==> config.mk <==
export PLATFORM = asap7
export DESIGN_NAME = nco_sweep_controller
export DESIGN_NICKNAME = d
export VERILOG_FILES = /design/src/rtl/nco_pkg.sv /design/src/rtl/nco_dwell_timer.sv /design/src/rtl/nco_sweep_controller.sv
export SDC_FILE = /design/constraint.sdc
export NUM_CORES = 1
export LEC_CHECK = 0
export BUFFER_PORTS_ARGS = -buffer_cell BUFx2_ASAP7_75t_R
export CAP_MARGIN = 20
export CORE_ASPECT_RATIO = 2
export CORE_MARGIN = 2.5
export CORE_UTILIZATION = 35
export CORNER = BC
export CTS_CLUSTER_DIAMETER = 8
export DETAILED_ROUTE_END_ITERATION = 8
export GPL_ROUTABILITY_DRIVEN = 0
export GPL_TIMING_DRIVEN = 1
export PLACE_DENSITY = 0.58
export REMOVE_ABC_BUFFERS = 1
export SLEW_MARGIN = 10
export SYNTH_ARGS = -nofsm -noshare
export SYNTH_HDL_FRONTEND = slang
export SYNTH_SLANG_ARGS = --single-unit
==> constraint.sdc <==
# times in ps, capacitances in fF
create_clock -name clk -period 870 [get_ports clk]
set_clock_uncertainty 20 [all_clocks]
set_input_delay 174 -clock clk [delete_from_list [all_inputs] [get_ports clk]]
set_output_delay 174 -clock clk [all_outputs]
set_load 2 [all_outputs]
==> src/rtl/nco_pkg.sv <==
// Shared types and widths for the NCO frequency-control path.
// Latency: n/a (package only).
// Backpressure: n/a.
package nco_pkg;

    // Frequency word width of the sine generator's freq_control input.
    localparam int FW_DEFAULT = 16;
    // Dwell counter width; dwell up to 2^DW cycles per frequency.
    localparam int DW_DEFAULT = 24;
    // Width shared with the sine generator's freq_control port.
    localparam int NCO_FREQ_CONTROL_W = FW_DEFAULT;

    typedef enum logic {
        IDLE = 1'b0,
        RUN  = 1'b1
    } state_t;

    typedef enum logic {
        DIR_UP   = 1'b0,
        DIR_DOWN = 1'b1
    } dir_t;

endpackage

==> src/rtl/nco_dwell_timer.sv <==
// Down-counting dwell timer: load a hold count, count to zero, flag expiry.
// Latency: expire reflects the registered count (combinational off the register).
// Backpressure: none; load has priority over enable, clear over load.
module nco_dwell_timer #(
    parameter int DW = 24
) (
    input  logic          clk,
    input  logic          rst,
    input  logic          clr,
    input  logic          load,
    input  logic [DW-1:0] load_val,
    input  logic          en,
    output logic          expire
);

    logic [DW-1:0] cnt;

    // Counter register: clear/reset to zero, reload, or decrement toward zero.
    always_ff @(posedge clk) begin
        if (rst || clr) begin
            cnt <= '0;
        end else if (load) begin
            cnt <= load_val;
        end else if (en && (cnt != '0)) begin
            cnt <= cnt - {{(DW-1){1'b0}}, 1'b1};
        end
    end

    assign expire = (cnt == '0);

endmodule

==> src/rtl/nco_sweep_controller.sv <==
// Linear frequency sweep sequencer driving the NCO freq_control word.
// Latency: start sampled in cycle T, first word out at T+1, then every dwell+1 cycles.
// Backpressure: none; start ignored while busy, abort wins over start.
module nco_sweep_controller
    import nco_pkg::*;
#(
    parameter int FW = FW_DEFAULT,
    parameter int DW = DW_DEFAULT
) (
    input  logic          clk,
    input  logic          rst,
    input  logic [FW-1:0] cfg_start_freq,
    input  logic [FW-1:0] cfg_stop_freq,
    input  logic [FW-1:0] cfg_step,
    input  logic [DW-1:0] cfg_dwell,
    input  logic          cfg_pingpong,
    input  logic          start,
    input  logic          abort,
    output logic [FW-1:0] freq_word,
    output logic          busy,
    output logic          step_strobe,
    output logic          sweep_done
);

    state_t        state, state_nxt;
    dir_t          dir_r, dir_nxt, step_dir;
    logic [FW-1:0] orig_r, orig_nxt;     // endpoint the sweep is moving away from
    logic [FW-1:0] tgt_r, tgt_nxt;       // endpoint the sweep is moving toward
    logic [FW-1:0] step_r, step_nxt;
    logic [DW-1:0] dwell_r, dwell_nxt;
    logic          pp_r, pp_nxt;
    logic [FW-1:0] freq_nxt;
    logic          strobe_nxt, done_nxt;

    logic          tmr_clr, tmr_load, tmr_en, tmr_expire;
    logic [DW-1:0] tmr_load_val;

    logic          bounce;
    logic [FW-1:0] step_tgt, stepped;
    logic [FW:0]   sum, diff;

    nco_dwell_timer #(.DW(DW)) u_dwell (
        .clk      (clk),
        .rst      (rst),
        .clr      (tmr_clr),
        .load     (tmr_load),
        .load_val (tmr_load_val),
        .en       (tmr_en),
        .expire   (tmr_expire)
    );

    // At an endpoint in ping-pong mode the step heads back toward the other end.
    assign bounce = tmr_expire && (freq_word == tgt_r) && pp_r;

    // Next frequency one step toward the target, clamped so it never passes or wraps.
    always_comb begin
        step_tgt = bounce ? orig_r : tgt_r;
        step_dir = bounce ? ((dir_r == DIR_UP) ? DIR_DOWN : DIR_UP) : dir_r;
        sum      = {1'b0, freq_word} + {1'b0, step_r};
        diff     = {1'b0, freq_word} - {1'b0, step_r};
        stepped  = freq_word;
        if (step_dir == DIR_UP) begin
            stepped = (sum > {1'b0, step_tgt}) ? step_tgt : sum[FW-1:0];
        end else begin
            stepped = (diff[FW] || (diff[FW-1:0] < step_tgt)) ? step_tgt : diff[FW-1:0];
        end
    end

    // Next-state and output decode for the IDLE/RUN sequencer.
    always_comb begin
        state_nxt    = state;
        dir_nxt      = dir_r;
        orig_nxt     = orig_r;
        tgt_nxt      = tgt_r;
        step_nxt     = step_r;
        dwell_nxt    = dwell_r;
        pp_nxt       = pp_r;
        freq_nxt     = freq_word;
        strobe_nxt   = 1'b0;
        done_nxt     = 1'b0;
        tmr_clr      = 1'b0;
        tmr_load     = 1'b0;
        tmr_load_val = dwell_r;
        tmr_en       = 1'b0;

        if (abort) begin
            state_nxt = IDLE;
            tmr_clr   = 1'b1;
        end else begin
            case (state)
                IDLE: begin
                    if (start) begin
                        orig_nxt     = cfg_start_freq;
                        tgt_nxt      = cfg_stop_freq;
                        step_nxt     = (cfg_step == '0) ? {{(FW-1){1'b0}}, 1'b1} : cfg_step;
                        dwell_nxt    = cfg_dwell;
                        pp_nxt       = cfg_pingpong;
                        dir_nxt      = (cfg_stop_freq >= cfg_start_freq) ? DIR_UP : DIR_DOWN;
                        freq_nxt     = cfg_start_freq;
                        strobe_nxt   = 1'b1;
                        tmr_load     = 1'b1;
                        tmr_load_val = cfg_dwell;
                        state_nxt    = RUN;
                    end
                end
                RUN: begin
                    if (!tmr_expire) begin
                        tmr_en = 1'b1;
                    end else if (freq_word != tgt_r) begin
                        freq_nxt   = stepped;
                        strobe_nxt = 1'b1;
                        tmr_load   = 1'b1;
                    end else if (!pp_r) begin
                        done_nxt  = 1'b1;
                        state_nxt = IDLE;
                    end else begin
                        orig_nxt   = tgt_r;
                        tgt_nxt    = orig_r;
                        dir_nxt    = step_dir;
                        freq_nxt   = stepped;
                        strobe_nxt = 1'b1;
                        tmr_load   = 1'b1;
                    end
                end
                default: state_nxt = IDLE;
            endcase
        end
    end

    // State register plus latched sweep configuration and registered outputs.
    always_ff @(posedge clk) begin
        if (rst) begin
            state       <= IDLE;
            dir_r       <= DIR_UP;
            orig_r      <= '0;
            tgt_r       <= '0;
            step_r      <= '0;
            dwell_r     <= '0;
            pp_r        <= 1'b0;
            freq_word   <= '0;
            step_strobe <= 1'b0;
            sweep_done  <= 1'b0;
        end else begin
            state       <= state_nxt;
            dir_r       <= dir_nxt;
            orig_r      <= orig_nxt;
            tgt_r       <= tgt_nxt;
            step_r      <= step_nxt;
            dwell_r     <= dwell_nxt;
            pp_r        <= pp_nxt;
            freq_word   <= freq_nxt;
            step_strobe <= strobe_nxt;
            sweep_done  <= done_nxt;
        end
    end

    assign busy = (state == RUN);

endmodule

==> asap7_excerpts/config.mk <==
# Excerpt of asap7/config.mk
# The design's config.mk overrides what is set with ?=.
export DONT_USE_CELLS          = *x1p*_ASAP7* *xp*_ASAP7*
export DONT_USE_CELLS          += SDF* ICG*
export MIN_ROUTING_LAYER       ?= M2
export MIN_CLK_ROUTING_LAYER   ?= M4
export MAX_ROUTING_LAYER       ?= M7
==> asap7_excerpts/tech.lef <==
# Excerpt of asap7/lef/asap7_tech_1x_201209.lef
LAYER M2
  TYPE ROUTING ;
  DIRECTION HORIZONTAL ;
  WIDTH 0.018 ;
  PITCH 0.045 0.036 ;
END M2
LAYER M3
  TYPE ROUTING ;
  DIRECTION VERTICAL ;
  PITCH 0.036 ;
  WIDTH 0.018 ;
END M3
LAYER M4
  TYPE ROUTING ;
  DIRECTION HORIZONTAL ;
  PITCH 0.048 ;
  WIDTH 0.024 ;
END M4
LAYER M5
  TYPE ROUTING ;
  DIRECTION VERTICAL ;
  PITCH 0.048 ;
  WIDTH 0.024 ;
END M5
LAYER M6
  TYPE ROUTING ;
  DIRECTION HORIZONTAL ;
  PITCH 0.064 ;
  WIDTH 0.032 ;
END M6
LAYER M7
  TYPE ROUTING ;
  DIRECTION VERTICAL ;
  PITCH 0.064 ;
  WIDTH 0.032 ;
  TYPE ROUTING ;
  DIRECTION VERTICAL ;
END M7
# Excerpt of asap7/lef/asap7sc7p5t_28_R_1x_220121a.lef
SITE asap7sc7p5t
  CLASS CORE ;
  SIZE 0.054 BY 0.270 ;
END asap7sc7p5t
==> asap7_excerpts/setRC.tcl <==
# Excerpt of asap7/setRC.tcl
# kohm/um and fF/um, for estimates until the routed wires are extracted.
set_layer_rc -layer M2 -resistance 4.62311E-02 -capacitance 1.84542E-01
set_layer_rc -layer M3 -resistance 3.63251E-02 -capacitance 1.53955E-01
set_layer_rc -layer M4 -resistance 2.03083E-02 -capacitance 1.89434E-01
set_layer_rc -layer M5 -resistance 1.93005E-02 -capacitance 1.71593E-01
set_layer_rc -layer M6 -resistance 1.18619E-02 -capacitance 1.76146E-01
set_layer_rc -layer M7 -resistance 1.25311E-02 -capacitance 1.47030E-01
set_wire_rc -signal -resistance 3.23151E-02 -capacitance 1.73323E-01
set_wire_rc -clock -resistance 5.13971E-02 -capacitance 1.44549E-01
==> asap7_excerpts/cells.lib <==
/* Parts of the Liberty data used for synthesis and timing (excerpt, values as in the source). It
   holds, for a selection of cell families, the type with the most total area after synthesis of the
   first run. It also covers part of the worst setup path after synthesis of the first run. Delay
   tables are given for some arcs of that path, cut to the rows and columns near its slews and
   loads. Of an arc's conditions, only those that set its delay on the path are kept. Further tables
   are examples, with their first few index points only. Units and nominal conditions, the same in
   each file, are given once. Everything else is left out. */
/* asap7/lib/NLDM/asap7sc7p5t_AO_RVT_FF_nldm_211120.lib.gz */
library (asap7sc7p5t_AO_RVT_FF_nldm_211120) {
  delay_model : table_lookup;
  capacitive_load_unit (1,ff);
  leakage_power_unit : "1pW";
  time_unit : "1ps";
  voltage_unit : "1V";
  input_threshold_pct_fall : 50;
  input_threshold_pct_rise : 50;
  nom_temperature : 0;
  nom_voltage : 0.77;
  output_threshold_pct_fall : 50;
  output_threshold_pct_rise : 50;
  slew_lower_threshold_pct_fall : 10;
  slew_lower_threshold_pct_rise : 10;
  slew_upper_threshold_pct_fall : 90;
  slew_upper_threshold_pct_rise : 90;
  operating_conditions (PVT_0P77V_0C) {
    process : 1;
    temperature : 0;
    voltage : 0.77;
  }
  lu_table_template (delay_template_7x7_x1) {
    variable_1 : input_net_transition;
    variable_2 : total_output_net_capacitance;
  }
  cell (AO21x1_ASAP7_75t_R) {
    area : 0.08748;
    leakage_power () {
      value : 82.0151;
    }
    pin (Y) {
      direction : output;
      function : "(A1 * A2) + (B)";
    }
    pin (A1) {
      direction : input;
      capacitance : 0.620008;
      rise_capacitance : 0.620008;
      fall_capacitance : 0.611597;
    }
    pin (A2) {
      direction : input;
      capacitance : 0.634173;
      rise_capacitance : 0.634173;
      fall_capacitance : 0.634001;
    }
    pin (B) {
      direction : input;
      capacitance : 0.634463;
      rise_capacitance : 0.626818;
      fall_capacitance : 0.634463;
    }
  }
  cell (AOI211x1_ASAP7_75t_R) {
    area : 0.17496;
    pin (Y) {
      direction : output;
      function : "(!A1 * !B * !C) + (!A2 * !B * !C)";
      timing () {
        related_pin : "A2";
        timing_sense : negative_unate;
        timing_type : combinational;
        cell_fall (delay_template_7x7_x1) {
          index_1 ("20, 40, 80");
          index_2 ("2.88, 5.76");
          values ( \
            "24.9554, 36.5249", \
            "31.0471, 42.5583", \
            "39.9187, 54.432" \
          );
        }
      }
    }
    pin (A1) {
      direction : input;
      capacitance : 0.91577;
      rise_capacitance : 0.9071;
      fall_capacitance : 0.91577;
    }
    pin (A2) {
      direction : input;
      capacitance : 0.997;
      rise_capacitance : 0.981187;
      fall_capacitance : 0.997;
    }
    pin (B) {
      direction : input;
      capacitance : 0.975073;
      rise_capacitance : 0.958762;
      fall_capacitance : 0.975073;
    }
    pin (C) {
      direction : input;
      capacitance : 1.05968;
      rise_capacitance : 1.05968;
      fall_capacitance : 1.05803;
    }
  }
}
/* asap7/lib/NLDM/asap7sc7p5t_INVBUF_RVT_FF_nldm_220122.lib.gz */
library (asap7sc7p5t_INVBUF_RVT_FF_nldm_211120) {
  lu_table_template (delay_template_7x7_x1) {
    variable_1 : input_net_transition;
    variable_2 : total_output_net_capacitance;
  }
  cell (INVx1_ASAP7_75t_R) {
    area : 0.04374;
    pin (Y) {
      direction : output;
      function : "!A";
      timing () {
        related_pin : "A";
        timing_sense : negative_unate;
        timing_type : combinational;
        cell_fall (delay_template_7x7_x1) {
          index_1 ("10, 20, 40");
          index_2 ("0.72, 1.44, 2.88, 5.76, 11.52");
          values ( \
            "5.91043, 7.93671, 11.3697, 17.9746, 31.2557", \
            "7.4414, 10.1602, 14.3589, 21.2492, 34.4354", \
            "9.35102, 13.0167, 18.6943, 27.2499, 40.9069" \
          );
        }
      }
    }
    pin (A) {
      direction : input;
      capacitance : 0.683716;
      rise_capacitance : 0.683678;
      fall_capacitance : 0.683716;
    }
  }
}
/* asap7/lib/NLDM/asap7sc7p5t_OA_RVT_FF_nldm_211120.lib.gz */
library (asap7sc7p5t_OA_RVT_FF_nldm_211120) {
  lu_table_template (delay_template_7x7_x1) {
    variable_1 : input_net_transition;
    variable_2 : total_output_net_capacitance;
  }
  cell (OA211x2_ASAP7_75t_R) {
    area : 0.11664;
    leakage_power () {
      value : 109.87;
    }
    pin (Y) {
      direction : output;
      function : "(A1 * B * C) + (A2 * B * C)";
    }
    pin (A1) {
      direction : input;
      capacitance : 0.541166;
      rise_capacitance : 0.536639;
      fall_capacitance : 0.541166;
    }
    pin (A2) {
      direction : input;
      capacitance : 0.570419;
      rise_capacitance : 0.570067;
      fall_capacitance : 0.570419;
    }
    pin (B) {
      direction : input;
      capacitance : 0.437017;
      rise_capacitance : 0.437017;
      fall_capacitance : 0.430291;
    }
    pin (C) {
      direction : input;
      capacitance : 0.447261;
      rise_capacitance : 0.447261;
      fall_capacitance : 0.439142;
    }
  }
  cell (OA221x2_ASAP7_75t_R) {
    area : 0.23328;
    pin (Y) {
      direction : output;
      function : "(A1 * B1 * C) + (A1 * B2 * C) + (A2 * B1 * C) + (A2 * B2 * C)";
      timing () {
        related_pin : "A2";
        timing_sense : positive_unate;
        timing_type : combinational;
        when : "(!A1 * B1 * B2 * C)";
        cell_fall (delay_template_7x7_x1) {
          index_1 ("10, 20");
          index_2 ("1.44, 2.88");
          values ( \
            "27.9776, 30.7944", \
            "30.8295, 33.6379" \
          );
        }
      }
    }
    pin (A1) {
      direction : input;
      capacitance : 0.961795;
      rise_capacitance : 0.961795;
      fall_capacitance : 0.953844;
    }
    pin (A2) {
      direction : input;
      capacitance : 1.02501;
      rise_capacitance : 1.02501;
      fall_capacitance : 1.00875;
    }
    pin (B1) {
      direction : input;
      capacitance : 0.942725;
      rise_capacitance : 0.942725;
      fall_capacitance : 0.935752;
    }
    pin (B2) {
      direction : input;
      capacitance : 1.00898;
      rise_capacitance : 1.00898;
      fall_capacitance : 0.994162;
    }
    pin (C) {
      direction : input;
      capacitance : 0.985599;
      rise_capacitance : 0.983979;
      fall_capacitance : 0.985599;
    }
  }
}
/* asap7/lib/NLDM/asap7sc7p5t_SIMPLE_RVT_FF_nldm_211120.lib.gz */
library (asap7sc7p5t_SIMPLE_RVT_FF_nldm_250407) {
  lu_table_template (delay_template_7x7) {
    variable_1 : input_net_transition;
    variable_2 : total_output_net_capacitance;
  }
  cell (FAx1_ASAP7_75t_R) {
    area : 0.20412;
    pin (CON) {
      direction : output;
      function : "(!A * !B) + (!A * !CI) + (!B * !CI)";
      timing () {
        related_pin : "A";
        timing_sense : negative_unate;
        timing_type : combinational;
        when : "(B * !CI)";
        cell_rise (delay_template_7x7) {
          index_1 ("20, 40");
          index_2 ("1.44, 2.88");
          values ( \
            "21.6702, 29.188", \
            "25.9933, 33.9715" \
          );
        }
      }
    }
    pin (SN) {
      direction : output;
      function : "(A * B * !CI) + (A * !B * CI) + (!A * B * CI) + (!A * !B * !CI)";
    }
    pin (A) {
      direction : input;
      capacitance : 2.04328;
      rise_capacitance : 2.04328;
      fall_capacitance : 2.0414;
    }
    pin (B) {
      direction : input;
      capacitance : 2.24198;
      rise_capacitance : 2.23871;
      fall_capacitance : 2.24198;
    }
    pin (CI) {
      direction : input;
      capacitance : 1.65129;
      rise_capacitance : 1.64904;
      fall_capacitance : 1.65129;
    }
  }
  cell (NOR2x1_ASAP7_75t_R) {
    area : 0.08748;
    cell_leakage_power : 45.8729;
    leakage_power () {
      value : 45.8729;
    }
    pin (Y) {
      direction : output;
      function : "(!A * !B)";
    }
    pin (A) {
      direction : input;
      capacitance : 1.08944;
      rise_capacitance : 1.05275;
      fall_capacitance : 1.08944;
    }
    pin (B) {
      direction : input;
      capacitance : 1.10419;
      rise_capacitance : 1.10419;
      fall_capacitance : 1.10223;
    }
  }
  cell (XNOR2x2_ASAP7_75t_R) {
    area : 0.16038;
    cell_leakage_power : 154.365;
    leakage_power () {
      value : 154.365;
    }
    pin (Y) {
      direction : output;
      function : "(A * B) + (!A * !B)";
      timing () {
        related_pin : "A";
        timing_sense : non_unate;
        timing_type : combinational;
        cell_rise (delay_template_7x7) {
          index_1 ("20, 40, 80");
          index_2 ("1.44, 2.88");
          values ( \
            "23.9129, 26.1828", \
            "26.8231, 29.0927", \
            "31.0096, 33.2846" \
          );
        }
      }
    }
    pin (A) {
      direction : input;
      capacitance : 1.08224;
      rise_capacitance : 1.07583;
      fall_capacitance : 1.08224;
    }
    pin (B) {
      direction : input;
      capacitance : 1.01434;
      rise_capacitance : 1.01434;
      fall_capacitance : 0.918217;
    }
  }
}
/* asap7/lib/NLDM/asap7sc7p5t_SEQ_RVT_FF_nldm_220123.lib */
library (asap7sc7p5t_SEQ_RVT_FF_nldm_220123) {
  lu_table_template (delay_template_7x7) {
    variable_1 : input_net_transition;
    variable_2 : total_output_net_capacitance;
  }
  power_lut_template (passive_power_template_7x1) {
    variable_1 : input_transition_time;
  }
  cell (DFFHQNx1_ASAP7_75t_R) {
    area : 0.2916;
    leakage_power () {
      value : 150.698;
    }
    pin (QN) {
      direction : output;
      function : "IQN";
      timing () {
        related_pin : "CLK";
        timing_sense : non_unate;
        timing_type : rising_edge;
        cell_rise (delay_template_7x7) {
          index_1 ("5, 10, 20");
          index_2 ("0.72, 1.44");
          values ( \
            "33.7549, 37.0862", \
            "35.3278, 38.6193", \
            "37.8917, 41.225" \
          );
        }
      }
    }
    pin (CLK) {
      direction : input;
      capacitance : 0.52201;
      rise_capacitance : 0.517449;
      fall_capacitance : 0.52201;
      internal_power () {
        when : "(!D * !QN)";
        fall_power (passive_power_template_7x1) {
          index_1 ("5, 10, 20");
          values ( \
            "0.729938, 0.724046, 0.718802" \
          );
        }
      }
    }
    pin (D) {
      direction : input;
      capacitance : 0.62135;
      rise_capacitance : 0.62135;
      fall_capacitance : 0.619256;
    }
    ff (IQN,IQNN) {
      clocked_on : "CLK";
      next_state : "!D";
    }
  }
}
Word-level counts from Yosys, hierarchy flattened
Index checks and enable logic that the tools add are counted.
Widths: inputs -> output; s select.

operators by class
  order comparisons = 3
  add/subtract/negate cells = 3
  reductions and logical operators = 14
  bitwise operators = 3
  eq/ne operators = 7
  muxes and demuxes = 45

operators by type and width
  operator               number
  $mux 16                16
  $mux 24                5
  $pmux 16 s2            3
  $logic_not 24->1       1
  $reduce_bool 24->1     1
  $sub 24x1->24 const B  1
  $mux 1                 18
  $add 16x16->17         1
  $gt 17x16->1           1
  $sub 16x16->17         1
  $eq 16x16->1           1
  $ge 16x16->1           1
  $logic_not 16->1       1
  $lt 16x16->1           1
  $ne 16x16->1           1
  $pmux 1 s2             3
  $reduce_and 5->1       1
  $reduce_or 5->1        1
  $ne 2x1->1 const B     2
  $ne 2x2->1 const B     2
  $reduce_and 4->1       1
  $logic_and 1x1->1      3
  $ne 3x1->1 const B     1
  $not 1->1              3
  other kinds (4)        5

word-level totals
  output and inout port bits = 19
  bits of input ports = 77
  flip-flop bits (word level) = 117

Depth between registers and ports, before layout
Gate-level depths: netlist of the first run.

  word-level depth = 12
  gate-level depth with buffers = 23
  gate-level depth less buffers = 22

By module
A second synthesis of the first run with hierarchy kept.

second synthesis, totals
  cell total of the unflattened synthesis = 1177
  area, all modules = 148.352 µm²

by module, submodules not included
  module                area each (µm²)  cells an instance  instances
  nco_sweep_controller  123.288          981                1
  nco_dwell_timer       25.063           196                1

Least setup slack after synthesis of the first run
Ideal clock, no wire load.

  path type = register to register
  start point = register freq_word[1]
  end point = register freq_word[0]
  setup time = 15.3 ps
  required time = 834.7 ps
  arrival = 538.1 ps
  stages on the path, launching flop included = 23
  setup slack = 296.6 ps
  clock period less this slack = 573.4 ps
  cell sequence = DFFHQNx1 BUFx3 INVx1 FAx1 INVx1 OA211x2 OA31x2 OA211x2 OR4x1 MAJx2 AO21x1 MAJx2 MAJx2 FAx1 FAx1 XNOR2x2 OA211x2 NAND3x1 AOI211x1 AOI211x1 BUFx6f OA221x2 OAI21x1

between the ends
  longest elaborated chain between the ends = 12
  elaborated cells on any way between the ends = 20

ends and longest elaborated chain
  item                                                     RTL line                     text
  from (decl)                                              nco_sweep_controller.sv:19   output logic [FW-1:0] freq_word,
  from (signal assigned)                                   nco_sweep_controller.sv:151  freq_word <= freq_nxt;
  branches (longest 12 deep; another with $sub 16x16->17)  -

Several ways; the timed one is not identified. The select of a mux whose other input is x is not followed.
A chain may end at the register's enable or synchronous reset.

Worst setup path after layout of the first run
Same ends and word-level chain as after synthesis.

The excerpt's cells in the synthesized netlist of the first run
cells by type
  cell type         number  area (µm²)
  DFFHQNx1          117     34.117
  OA211x2           75      8.748
  AO21x1            90      7.873
  NOR2x1            82      7.173
  XNOR2x2           43      6.896
  AOI211x1          37      6.474
  INVx1             90      3.937
  OA221x2           4       0.933
  FAx1              4       0.816
  other types (37)  586     64.181
  all cells         1128    141.149

Worst setup path after synthesis of the first run, arc by arc
Ideal clock, no wire load.

start of the path
  path type = register to register
  clock arrival at the launching flip-flop = 0.0 ps

arcs
  cell type  timing arc  transitions   slew at the input (ps)  fanout  load (fF)  arc delay (ps)
  DFFHQNx1   CLK -> QN   rise -> rise  0.0                     1       0.69       32.1
  BUFx3      A -> Y      rise -> rise  12.4                    8       5.18       17.7
  INVx1      A -> Y      rise -> fall  13.6                    3       6.08       19.9
  FAx1       A -> CON    fall -> rise  31.7                    2       1.76       25.9
  INVx1      A -> Y      rise -> fall  38.8                    2       1.37       12.5
  OA211x2    B -> Y      fall -> fall  15.4                    2       2.51       31.0
  OA31x2     A3 -> Y     fall -> fall  14.0                    3       2.25       20.4
  OA211x2    A1 -> Y     fall -> fall  11.7                    1       0.66       22.2
  OR4x1      A -> Y      fall -> fall  9.3                     2       2.76       29.8
  MAJx2      C -> Y      fall -> fall  20.1                    2       1.63       23.6
  AO21x1     A2 -> Y     fall -> fall  9.4                     3       2.69       20.2
  MAJx2      C -> Y      fall -> fall  16.4                    1       1.08       21.8
  MAJx2      C -> Y      fall -> fall  8.2                     1       1.65       20.7
  FAx1       CI -> CON   fall -> rise  9.4                     1       1.65       19.7
  FAx1       CI -> SN    rise -> fall  40.2                    2       1.77       49.8
  XNOR2x2    A -> Y      fall -> rise  38.2                    1       0.45       25.0
  OA211x2    C -> Y      rise -> rise  6.8                     2       1.97       21.5
  NAND3x1    C -> Y      rise -> fall  12.2                    1       1.06       8.6
  AOI211x1   C -> Y      fall -> rise  15.9                    3       2.55       18.8
  AOI211x1   A2 -> Y     rise -> fall  30.0                    7       4.75       35.5
  BUFx6f     A -> Y      fall -> fall  53.9                    10      6.21       25.0
  OA221x2    A2 -> Y     fall -> fall  10.4                    1       1.22       27.7
  OAI21x1    A1 -> Y     fall -> rise  9.5                     1       0.62       8.7

end of the path
  arrival = 538.1 ps
  required time = 834.7 ps
  setup slack = 296.6 ps

==> results of run 1 <==
-- Yosys cell counts, drive strengths merged (5+ instances only) --
| master | count | area, sq um |
|---|---|---|
| AND2 | 69 | 6.04 |
| AND3 | 31 | 2.71 |
| AND4 | 27 | 2.76 |
| AO21 | 91 | 7.98 |
| AO22 | 7 | 0.919 |
| AO221 | 27 | 3.95 |
| AO32 | 8 | 0.933 |
| AOI21 | 13 | 1.52 |
| AOI211 | 37 | 6.47 |
| AOI22 | 8 | 1.17 |
| AOI221 | 19 | 3.88 |
| BUF | 82 | 6.60 |
| DFFHQN | 117 | 34.1 |
| INV | 92 | 4.05 |
| MAJ | 27 | 3.54 |
| NAND2 | 68 | 5.95 |
| NOR2 | 82 | 7.17 |
| OA21 | 39 | 3.98 |
| OA211 | 75 | 8.75 |
| OA22 | 7 | 1.02 |
| OAI21 | 14 | 1.63 |
| OAI22 | 5 | 0.729 |
| OR2 | 43 | 3.76 |
| OR3 | 15 | 1.33 |
| OR4 | 12 | 1.22 |
| OR5 | 5 | 0.583 |
| XNOR2 | 47 | 7.60 |
| XOR2 | 30 | 4.81 |
-- worst paths after layout --
kind,start,endpoint,depth (start not counted)
setup / recovery,freq_word[1]$_SDFFE_PP0P_,freq_word[0]$_SDFFE_PP0P_,20
hold / removal,orig_r[0]$_SDFFE_PP0P_,orig_r[0]$_SDFFE_PP0P_,1
setup reg to reg,freq_word[1]$_SDFFE_PP0P_,freq_word[0]$_SDFFE_PP0P_,20
hold reg to reg,orig_r[0]$_SDFFE_PP0P_,orig_r[0]$_SDFFE_PP0P_,1
-- layout make-up --
type                    count  area (sq um)  share of cell area (%)
flip-flops and latches    117          34.1                    21.9
repair buffers             98          7.25                    4.65
well taps                 208          6.07                    3.89
inverters                  92          4.05                    2.60
clock buffers              26          7.42                    4.76
multi-input cells         837          96.4                    61.8
clock inverters             6         0.554                   0.355
-- sequential cells by signal, indices dropped and copies added, names as in the netlist --
name,flops
step_strobe,1
tgt_r,16
dwell_r,24
pp_r,1
step_r,16
busy,1
freq_word,16
dir_r,1
sweep_done,1
u_dwell.cnt,24
orig_r,16
-- kinds of logic after synthesis --
family	count (synthesis)	share of synthesized area, %
AO/OA/AOI/OAI	368	33.2
XOR/XNOR	77	8.79
adder cells (fa/ha/maj)	31	3.09
buffers and inverters	174	7.55
flip-flops	117	24.2
AND/OR/NAND/NOR	361	23.2
-- layout by cell type (no fill, tap or decap), drive strengths merged, types with 7 or more instances in the layout --
cell type    n
AND2        69
AOI21       13
OR4         12
OR2         43
OA22         7
AO32         8
MAJ         27
OR3         15
AOI211      37
OA21        39
AO221       27
AO21        91
OAI21       14
XOR2        30
AO22         7
BUF        124
OA211       75
XNOR2       47
DFFHQN     117
NAND2       68
NOR2        82
AOI22        8
INV         98
AND3        31
AOI221      19
AND4        27
-- per-stage QoR --
stage | area, sq um | instances
floorplan | 135 | 1046
global placement | 148 | 1352
detailed placement | 148 | 1352
CTS | 156 | 1384
global route | 156 | 1384
finish | 156 | 1384
-- layer usage --
layer  vias up  part of all wire, %
M1        4105                    -
M2        5955                   33
M3         405                   57
M4          74                  6.7
M5           2                  3.5
M6           0                    0
M7           -                    0
-- power groups by stage --
stage,logic (uW),clock network (uW),registers [uW]
2_1_floorplan,297,0,252
3_3_place_gp,353,0,253
3_5_place_dp,353,0,253
4_1_cts,355,364,248
5_1_grt,368,371,249
6_report,355,362,248
==> run metrics, run 1 <==
Flop pwr share between 20% and 30%; wire length on M2 1.28 mm; register area share after synthesis about a quarter; internal power 646 uW; WL/cell 2.82 microns; post-layout minimum cycle time 655 ps; M3 routed WL roughly 2.2 mm; WHS 22.5 ps; fin crit share 75.3%; die area roughly 640 sq um; cts repair resizes 0; worst-path cell chain INVx1 > FAx1 > INVx1 > OA211x2 > OA31x2 > OA211x2 > OR4x1 > MAJx2 > AO21x1 > MAJx2 > MAJx2 > FAx1 > FAx1 > XNOR2x2 > OA211x2 > NAND3x1 > AOI211x1 > AOI211x1 > OA221x2 > OAI21x1; Max Cap Viol 0; row cnt ~100; R2R setup slack 215 ps; io pins 96; relative slew slack 32.7%; routed wire length 3.91 mm; GRT overflow 0; Worst Hold Class flip-flop to flip-flop; fin nets 1,244; core area 397 sq um; Worst Tran Pin Value 215 ps; CTS Root Buffer Type BUFx8; max-slew violation count 0; M4 Use GR approximately 2.1%; crit start category flip-flop; Place WS 223 ps; final hold vios 0; number of global-route vias before repair 9,816; Pleak 0.0985 uW; setup violators final 0; Num Clock Sinks 117; filler instances ~2k; run status finished clean; Worst-path clk slew 11 ps; Worst Path Buf+Inv 2; CP arrival 682 ps; Psw 318 uW; Crit. End Element flip-flop; chip height 33.4 microns; final setup margin between 200 and 250 ps; via count ~11k; Worst path slowest cell AOI211x1; FMAX 1.53 GHz; GRT M3 Usage approximately 17%; DP HPWL 3.04 mm; postcts setup bufs 0; CTS tree done; Peak VDD IR between 2 and 2.5 mV; Power Dens Cells a little over 6000 nW/um^2; asr flop ratio synth 0%; Mean Syn Cell Area roughly 0.13 sq um; Total GRT Usage 7.21%; Final Core Density 39.2%; total power a little under 1000 uW; Die Width 19.2 microns; area growth from synthesis to layout 10.4%; global route hottest layer M3; setup_tns 0 ps; Max Fanout on Critical Path 16; M2 GRT Util 12.6%; hold_buf cts 0; Mapped Area about 140 sq um; cts bufs inserted 17; DRC Markers 0; first-pass iteration count of the detailed router 4; crit-path max cell delay 72 ps; Initial Utilization between 30% and 40%; Longest Clk Path Bufs 2; PortBufs 95; WS Path Type flip-flop to flip-flop; Antenna Nets Post-Route 0; Worst-Skew Late Latency about 60 ps; largest net degree at the start of global routing 68; n_diodes 0; H-tree depth 4; Worst path top cell family by delay compound AO/OA/AOI/OAI gates; Initial DRC Count 210; Sw Ratio 33.0%; Synthesis Warnings 1; Comb pwr share 36.8%; flops & latches, synth about 120; Clk network pwr share 37.5%; share of layout cells above drive strength 1 41.5%; post-synthesis cell count approximately 1.1k; Avg Vias per Cell 7.62; wire length on M4 262 microns; RSZ-0062 raised after global routing no; ys flop type DFFHQNx1; first-pass GRT wire length 5.71 mm; Crit path required time around 900 ps; synth unique cells 46
No activity file was read; power rests on OpenSTA's default activity.
==> run 2, diff against run 1 <==
Settings changed: ABC_AREA set to 1, PLACE_DENSITY 0.58 to 0.57.
Clock period 870 ps to 660 ps, I/O delays scaled along.
==> run metrics, run 2 <==
Synth top cells by count NAND2x1 (191), NOR2x1 (167), INVx1 (161); WS Path Type flip-flop to flip-flop; share of the synthesized area in the top cell type between 20% and 30%; flops & latches, synth 117; die area 739 sq um; setup violators final 0; most frequent cells in the layout NAND2x1 (190), NOR2x1 (167), INVx1 (161), AOI21x1 (122), DFFHQNx1 (116); Num Clock Sinks roughly 120; Peak VDD IR ~2.9 mV; final hold vios 0; synth unique cells 45; core area 475 sq um; Pleak 0.118 uW; cell mode on critical path AOI21x1; Initial Utilization between 30 and 40%; hold_buf cts 0; final setup margin slightly above 100 ps; Final Cell Area roughly 180 sq um; WL/cell 2.49 microns; register area 34.1 sq um; CP arrival 586 ps; Mean Syn Cell Area ~0.12 sq um; Synth area leader DFFHQNx1; most common cell in the netlist NAND2x1; Worst-Skew Late Latency 62 ps; Final Core Density 38.9%; cts repair resizes 0; post-synthesis cell count 1,462; ys flop type DFFHQNx1; Worst Hold Class flip-flop to flip-flop; Power Dens Cells 8440 nW/um^2; io pins 96; row cnt between 100 and 150; Initial DRC Count 151; post-layout minimum cycle time 558 ps; Longest Clk Path Bufs 2; postcts setup bufs 0; PortBufs 95; first-pass GRT wire length 6.46 mm; GRT overflow 0; crit-path max cell delay 65 ps; fin crit share 84.5%; register area share after synthesis between 20% and 30%; CTS tree done; multi-input logic area 120 sq um; DP HPWL 3.62 mm; n_diodes 0; asr flop ratio synth 0%; Total GRT Usage 7.09%; Max Fanout on Critical Path 12; CTS Root Buffer Type BUFx8; largest net degree at the start of global routing 56; cts bufs inserted 17; filler instances ~2.4k; Die Width 20.5 microns; fin nets 1,589; Worst-path clk slew 10 ps; worst-path cell chain INVx1 > FAx1 > INVx1 > NAND2x1 > AOI21x1 > NAND3x1 > AOI21x1 > OA21x2 > AO21x1 > FAx1 > FAx1 > INVx1 > NAND2x1 > OA21x2 > AOI21x1 > OAI21x1 > INVx1 > AOI21x1 > BUFx3 > NAND2x1 > AOI21x1 > OAI21x1 > AOI21x1; Antenna Nets Post-Route 0; max-slew violation count 0; total power 1560 uW; Worst path slowest cell DFFHQNx1; crit start category flip-flop; share of layout cells above drive strength 1 just over 30%; H-tree depth 4; top flop regs dwell_r x24, u_dwell.cnt x24; Worst Tran Pin Value 177 ps; area growth from synthesis to layout 9.77%; Mapped Area roughly 170 sq um; ranking of synthesized cells by area DFFHQNx1 (20%), NAND2x1 (9.9%), NOR2x1 (8.7%); first-pass iteration count of the detailed router 4; via count 12.1k; Synthesis Warnings 1; RSZ-0062 raised after global routing no; DRC Markers 0; routed wire length 4.36 mm; run status finished clean; Crit path required time 688 ps; Area after DPL 176 sq um; number of global-route vias before repair about 12k; Place WS just over 100 ps; Crit. End Element flip-flop; Avg Vias per Cell 6.91; relative slew slack about 45%; setup_tns 0 ps; FMAX 1.79 GHz; Max Cap Viol 0; most common cell after layout, fill and taps aside NAND2x1; chip height about 36 microns
-- run 2: cell types whose count changed after synthesis, moves of 24 or more --
cell | previous run | this run
NAND2x1 | 68 | 191
AOI21x1 | 13 | 122
OAI21x1 | 14 | 115
NOR2x1 | 82 | 167
OA21x2 | 39 | 115
INVx1 | 90 | 161
OA211x2 | 75 | 24
OR2x2 | 43 | 2
AOI211x1 | 37 | 1
AO221x1 | 26 | 2
-- run 2: metal layers --
metal / wire [microns] / part of all wire [%] / vias to the layer above / global-route usage (%)
M5: 142 / 3.3 / 0 / 2.05
M6: 0 / 0 / 0 / 0
M7: 0 / 0 / - / 0
M2: 1430 / 33 / 6781 / 12.5
M4: 290 / 6.6 / 67 / 2.22
M3: 2500 / 57 / 422 / 17.0
M1: - / - / 4817 / -
-- run 2: cell type report --
cell class,count,share of cell area (%)
well taps,228,3.59
multi-input cells,1099,64.9
repair buffers,106,4.30
clock buffers,28,4.55
flip-flops and latches,117,18.5
clock inverters,4,0.197
inverters,167,4.00
-- run 2: power by group --
part	internal (uW)	total, uW	switching, uW
logic	281	708	427
clock network	372	521	149
registers	297	331	34.2
total	950	1560	610
-- run 2: metrics by stage --
step                hold slack, ps  cells
CTS                           21.1   1749
global route                  23.2   1749
global placement              20.4   1716
floorplan                     18.9   1383
detailed placement            20.5   1717
finish                        20.7   1749
-- run 2: worst max-delay path, delay by kind of cell, from the launching register on --
kind	cells	cell delay (ps)
AO/OA/AOI/OAI	11	184
buffers and inverters	5	113
adder cells (fa/ha/maj)	3	97
flip-flops	1	65
AND/OR/NAND/NOR	4	58
-- run 2: path summary, 6_finish.rpt --
check / start / endpoint / slack [ps] / depth (start not counted)
worst min-delay path: u_dwell.cnt[23]$_SDFFE_PP0P_ / u_dwell.cnt[23]$_SDFFE_PP0P_ / 21 / 1
worst max register to register: freq_word[1]$_SDFFE_PP0P_ / freq_word[10]$_SDFFE_PP0P_ / 102 / 23
worst min register to register: u_dwell.cnt[23]$_SDFFE_PP0P_ / u_dwell.cnt[23]$_SDFFE_PP0P_ / 21 / 1
worst max-delay path: freq_word[1]$_SDFFE_PP0P_ / freq_word[10]$_SDFFE_PP0P_ / 102 / 23
-- run 2: cell families (layout without fill, tap and decap cells) --
group           after synthesis  after routing  share of synthesized area (%)
flops                       117            117                           20.2
simple gates                501            501                           28.6
compound gates              484            484                           31.5
fa+ha+maj                    10             10                          0.952
buf+inv                     246            305                           8.54
xor+xnor                    104            104                           10.1
==> run 3, diff against run 2 <==
Clock period 660 ps to 520 ps, I/O delays scaled along.
==> run metrics, run 3 (synthesized netlist as in run 2, its figures left out) <==
core area 475 sq um; most frequent cells in the layout NAND2x1 (190), NOR2x1 (167), INVx1 (161), AOI21x1 (122), DFFHQNx1 (116); Max Fanout on Critical Path 7; crit path capture freq_word[4]$_SDFFE_PP0P_; crit path from freq_word[0]$_SDFFE_PP0P_; Max Cap Viol 0; Worst-Skew Late Latency 65 ps; Worst Hold Class flip-flop to flip-flop; number of global-route vias before repair approximately 12k; Antenna Nets Post-Route 0; Die Width just over 20 microns; relative slew slack 53.3%; worst-path cell chain INVx1 > NOR2x1 > INVx1 > FAx1 > INVx1 > NAND2x1 > AOI21x1 > NAND3x1 > AOI21x1 > OA21x2 > AO21x1 > FAx1 > FAx1 > XOR2x2 > NOR2x1 > NAND2x1 > INVx1 > NAND3x1 > AOI21x1 > BUFx3 > NAND2x1 > AOI21x1 > OAI21x1 > AOI21x1; row cnt 114; most common cell after layout, fill and taps aside NAND2x1; Avg Vias per Cell between 6 and 7; Longest Clk Path Bufs 2; via count 12.1k; max-slew violation count 0; GRT overflow 0; Finished Layout Cells 1,771; fin crit share 96.1%; crit start category flip-flop; Crit path required time 554 ps; Initial DRC Count about 160; cts bufs inserted 17; R2R setup slack 21 ps; chip height 36.0 microns; Worst Tran Pin Value 150 ps; top flop regs dwell_r x24, u_dwell.cnt x24; Crit. End Element flip-flop; total power 1980 uW; Power Dens Cells 10,600 nW/um^2; n_diodes 0; Area after DPL 178 sq um; share of layout cells above drive strength 1 a little under a third; cell mode on critical path AOI21x1; CTS Root Buffer Type BUFx8; reg2reg end freq_word[4]$_SDFFE_PP0P_; largest net degree at the start of global routing 56; final hold vios 0; Total GRT Usage 7.14%; routed wire length around 4.4 mm; RSZ-0062 raised after global routing no; Reg2Reg Depth 24; WS Path Type flip-flop to flip-flop; Worst path slowest cell FAx1; io pins 96; H-tree depth 4; setup violators final 0; Cells after DPL 1,739; Pleak 0.121 uW; postcts setup bufs 0; Worst-path clk slew ~10 ps; Initial Utilization 35.4%; crit-path max cell delay 55 ps; Num Clock Sinks 117; first-pass iteration count of the detailed router 4; CTS tree done; die area 739 sq um; PortBufs 95; hold_buf cts 0; run status finished clean; first-pass GRT wire length 6.52 mm; WL/cell 2.47 microns; area growth from synthesis to layout 10.9%; fin nets roughly 1.6k; Final Cell Area 187 sq um; worst r2r src freq_word[0]$_SDFFE_PP0P_; DP HPWL around 3.6 mm; FMAX 2.00 GHz; Peak VDD IR approximately 3.8 mV; DRC Markers 0; cts repair resizes 0; CP arrival 533 ps; Final Core Density 39.3%; post-layout minimum cycle time 499 ps
[run 3: cell count changes in the layout (fill, tap and decap cells not counted), sizes merged]
cell / previous run / this run
BUF: 134 / 155
INV: 171 / 172
[run 3: routing by layer]
| metal | global-route usage [%] | routed length [microns] | vias to the layer above |
|---|---|---|---|
| M7 | 0 | 0 | - |
| M6 | 0 | 0 | 0 |
| M5 | 1.94 | 130 | 0 |
| M4 | 2.27 | 302 | 66 |
| M3 | 17.2 | 2530 | 429 |
| M2 | 12.6 | 1420 | 6734 |
| M1 | - | - | 4865 |
[run 3: how the worst min path moves through the flow]
| stage | startpoint | to | slack [ps] | cells past startpoint |
|---|---|---|---|---|
| 6_report | u_dwell.cnt[23]$_SDFFE_PP0P_ | u_dwell.cnt[23]$_SDFFE_PP0P_ | 21 | 1 |
| 5_1_grt | u_dwell.cnt[23]$_SDFFE_PP0P_ | u_dwell.cnt[23]$_SDFFE_PP0P_ | 23 | 1 |
| 4_1_cts | u_dwell.cnt[23]$_SDFFE_PP0P_ | u_dwell.cnt[23]$_SDFFE_PP0P_ | 21 | 1 |
| 3_5_place_dp | u_dwell.cnt[23]$_SDFFE_PP0P_ | u_dwell.cnt[23]$_SDFFE_PP0P_ | 20 | 1 |
| 3_3_place_gp | u_dwell.cnt[23]$_SDFFE_PP0P_ | u_dwell.cnt[23]$_SDFFE_PP0P_ | 20 | 1 |
| 2_1_floorplan | u_dwell.cnt[23]$_SDFFE_PP0P_ | u_dwell.cnt[23]$_SDFFE_PP0P_ | 19 | 1 |
[run 3: power by group]
part	internal [uW]	switching [uW]
Combinational	367	555
Sequential	377	37.1
Clock	451	192
[run 3: final cells by class]
type	count	area, sq um
flip-flops and latches	117	34.1
inverters	167	7.41
clock buffers	27	8.02
well taps	228	6.65
multi-input cells	1099	120
repair buffers	128	10.1
clock inverters	5	0.452
fillers	2436	289
[run 3: worst max-delay path: cells and delay by family, from the launching register on]
kind / cells / cell delay, ps
compound gates: 8 / 120
simple gates: 7 / 100
fa+ha+maj: 3 / 93
buf+inv: 5 / 77
flops: 1 / 39
xor+xnor: 1 / 34
[run 3: through the flow]
stage / hold slack (ps) / TNS, ps / setup slack, ps
floorplan: 18.9 / -3067 / -91.5
global placement: 20.3 / 0 / 28.1
detailed placement: 20.2 / 0 / 22.1
CTS: 21.0 / 0 / 23.6
global route: 22.8 / 0 / 1.43
finish: 20.7 / 0 / 20.5
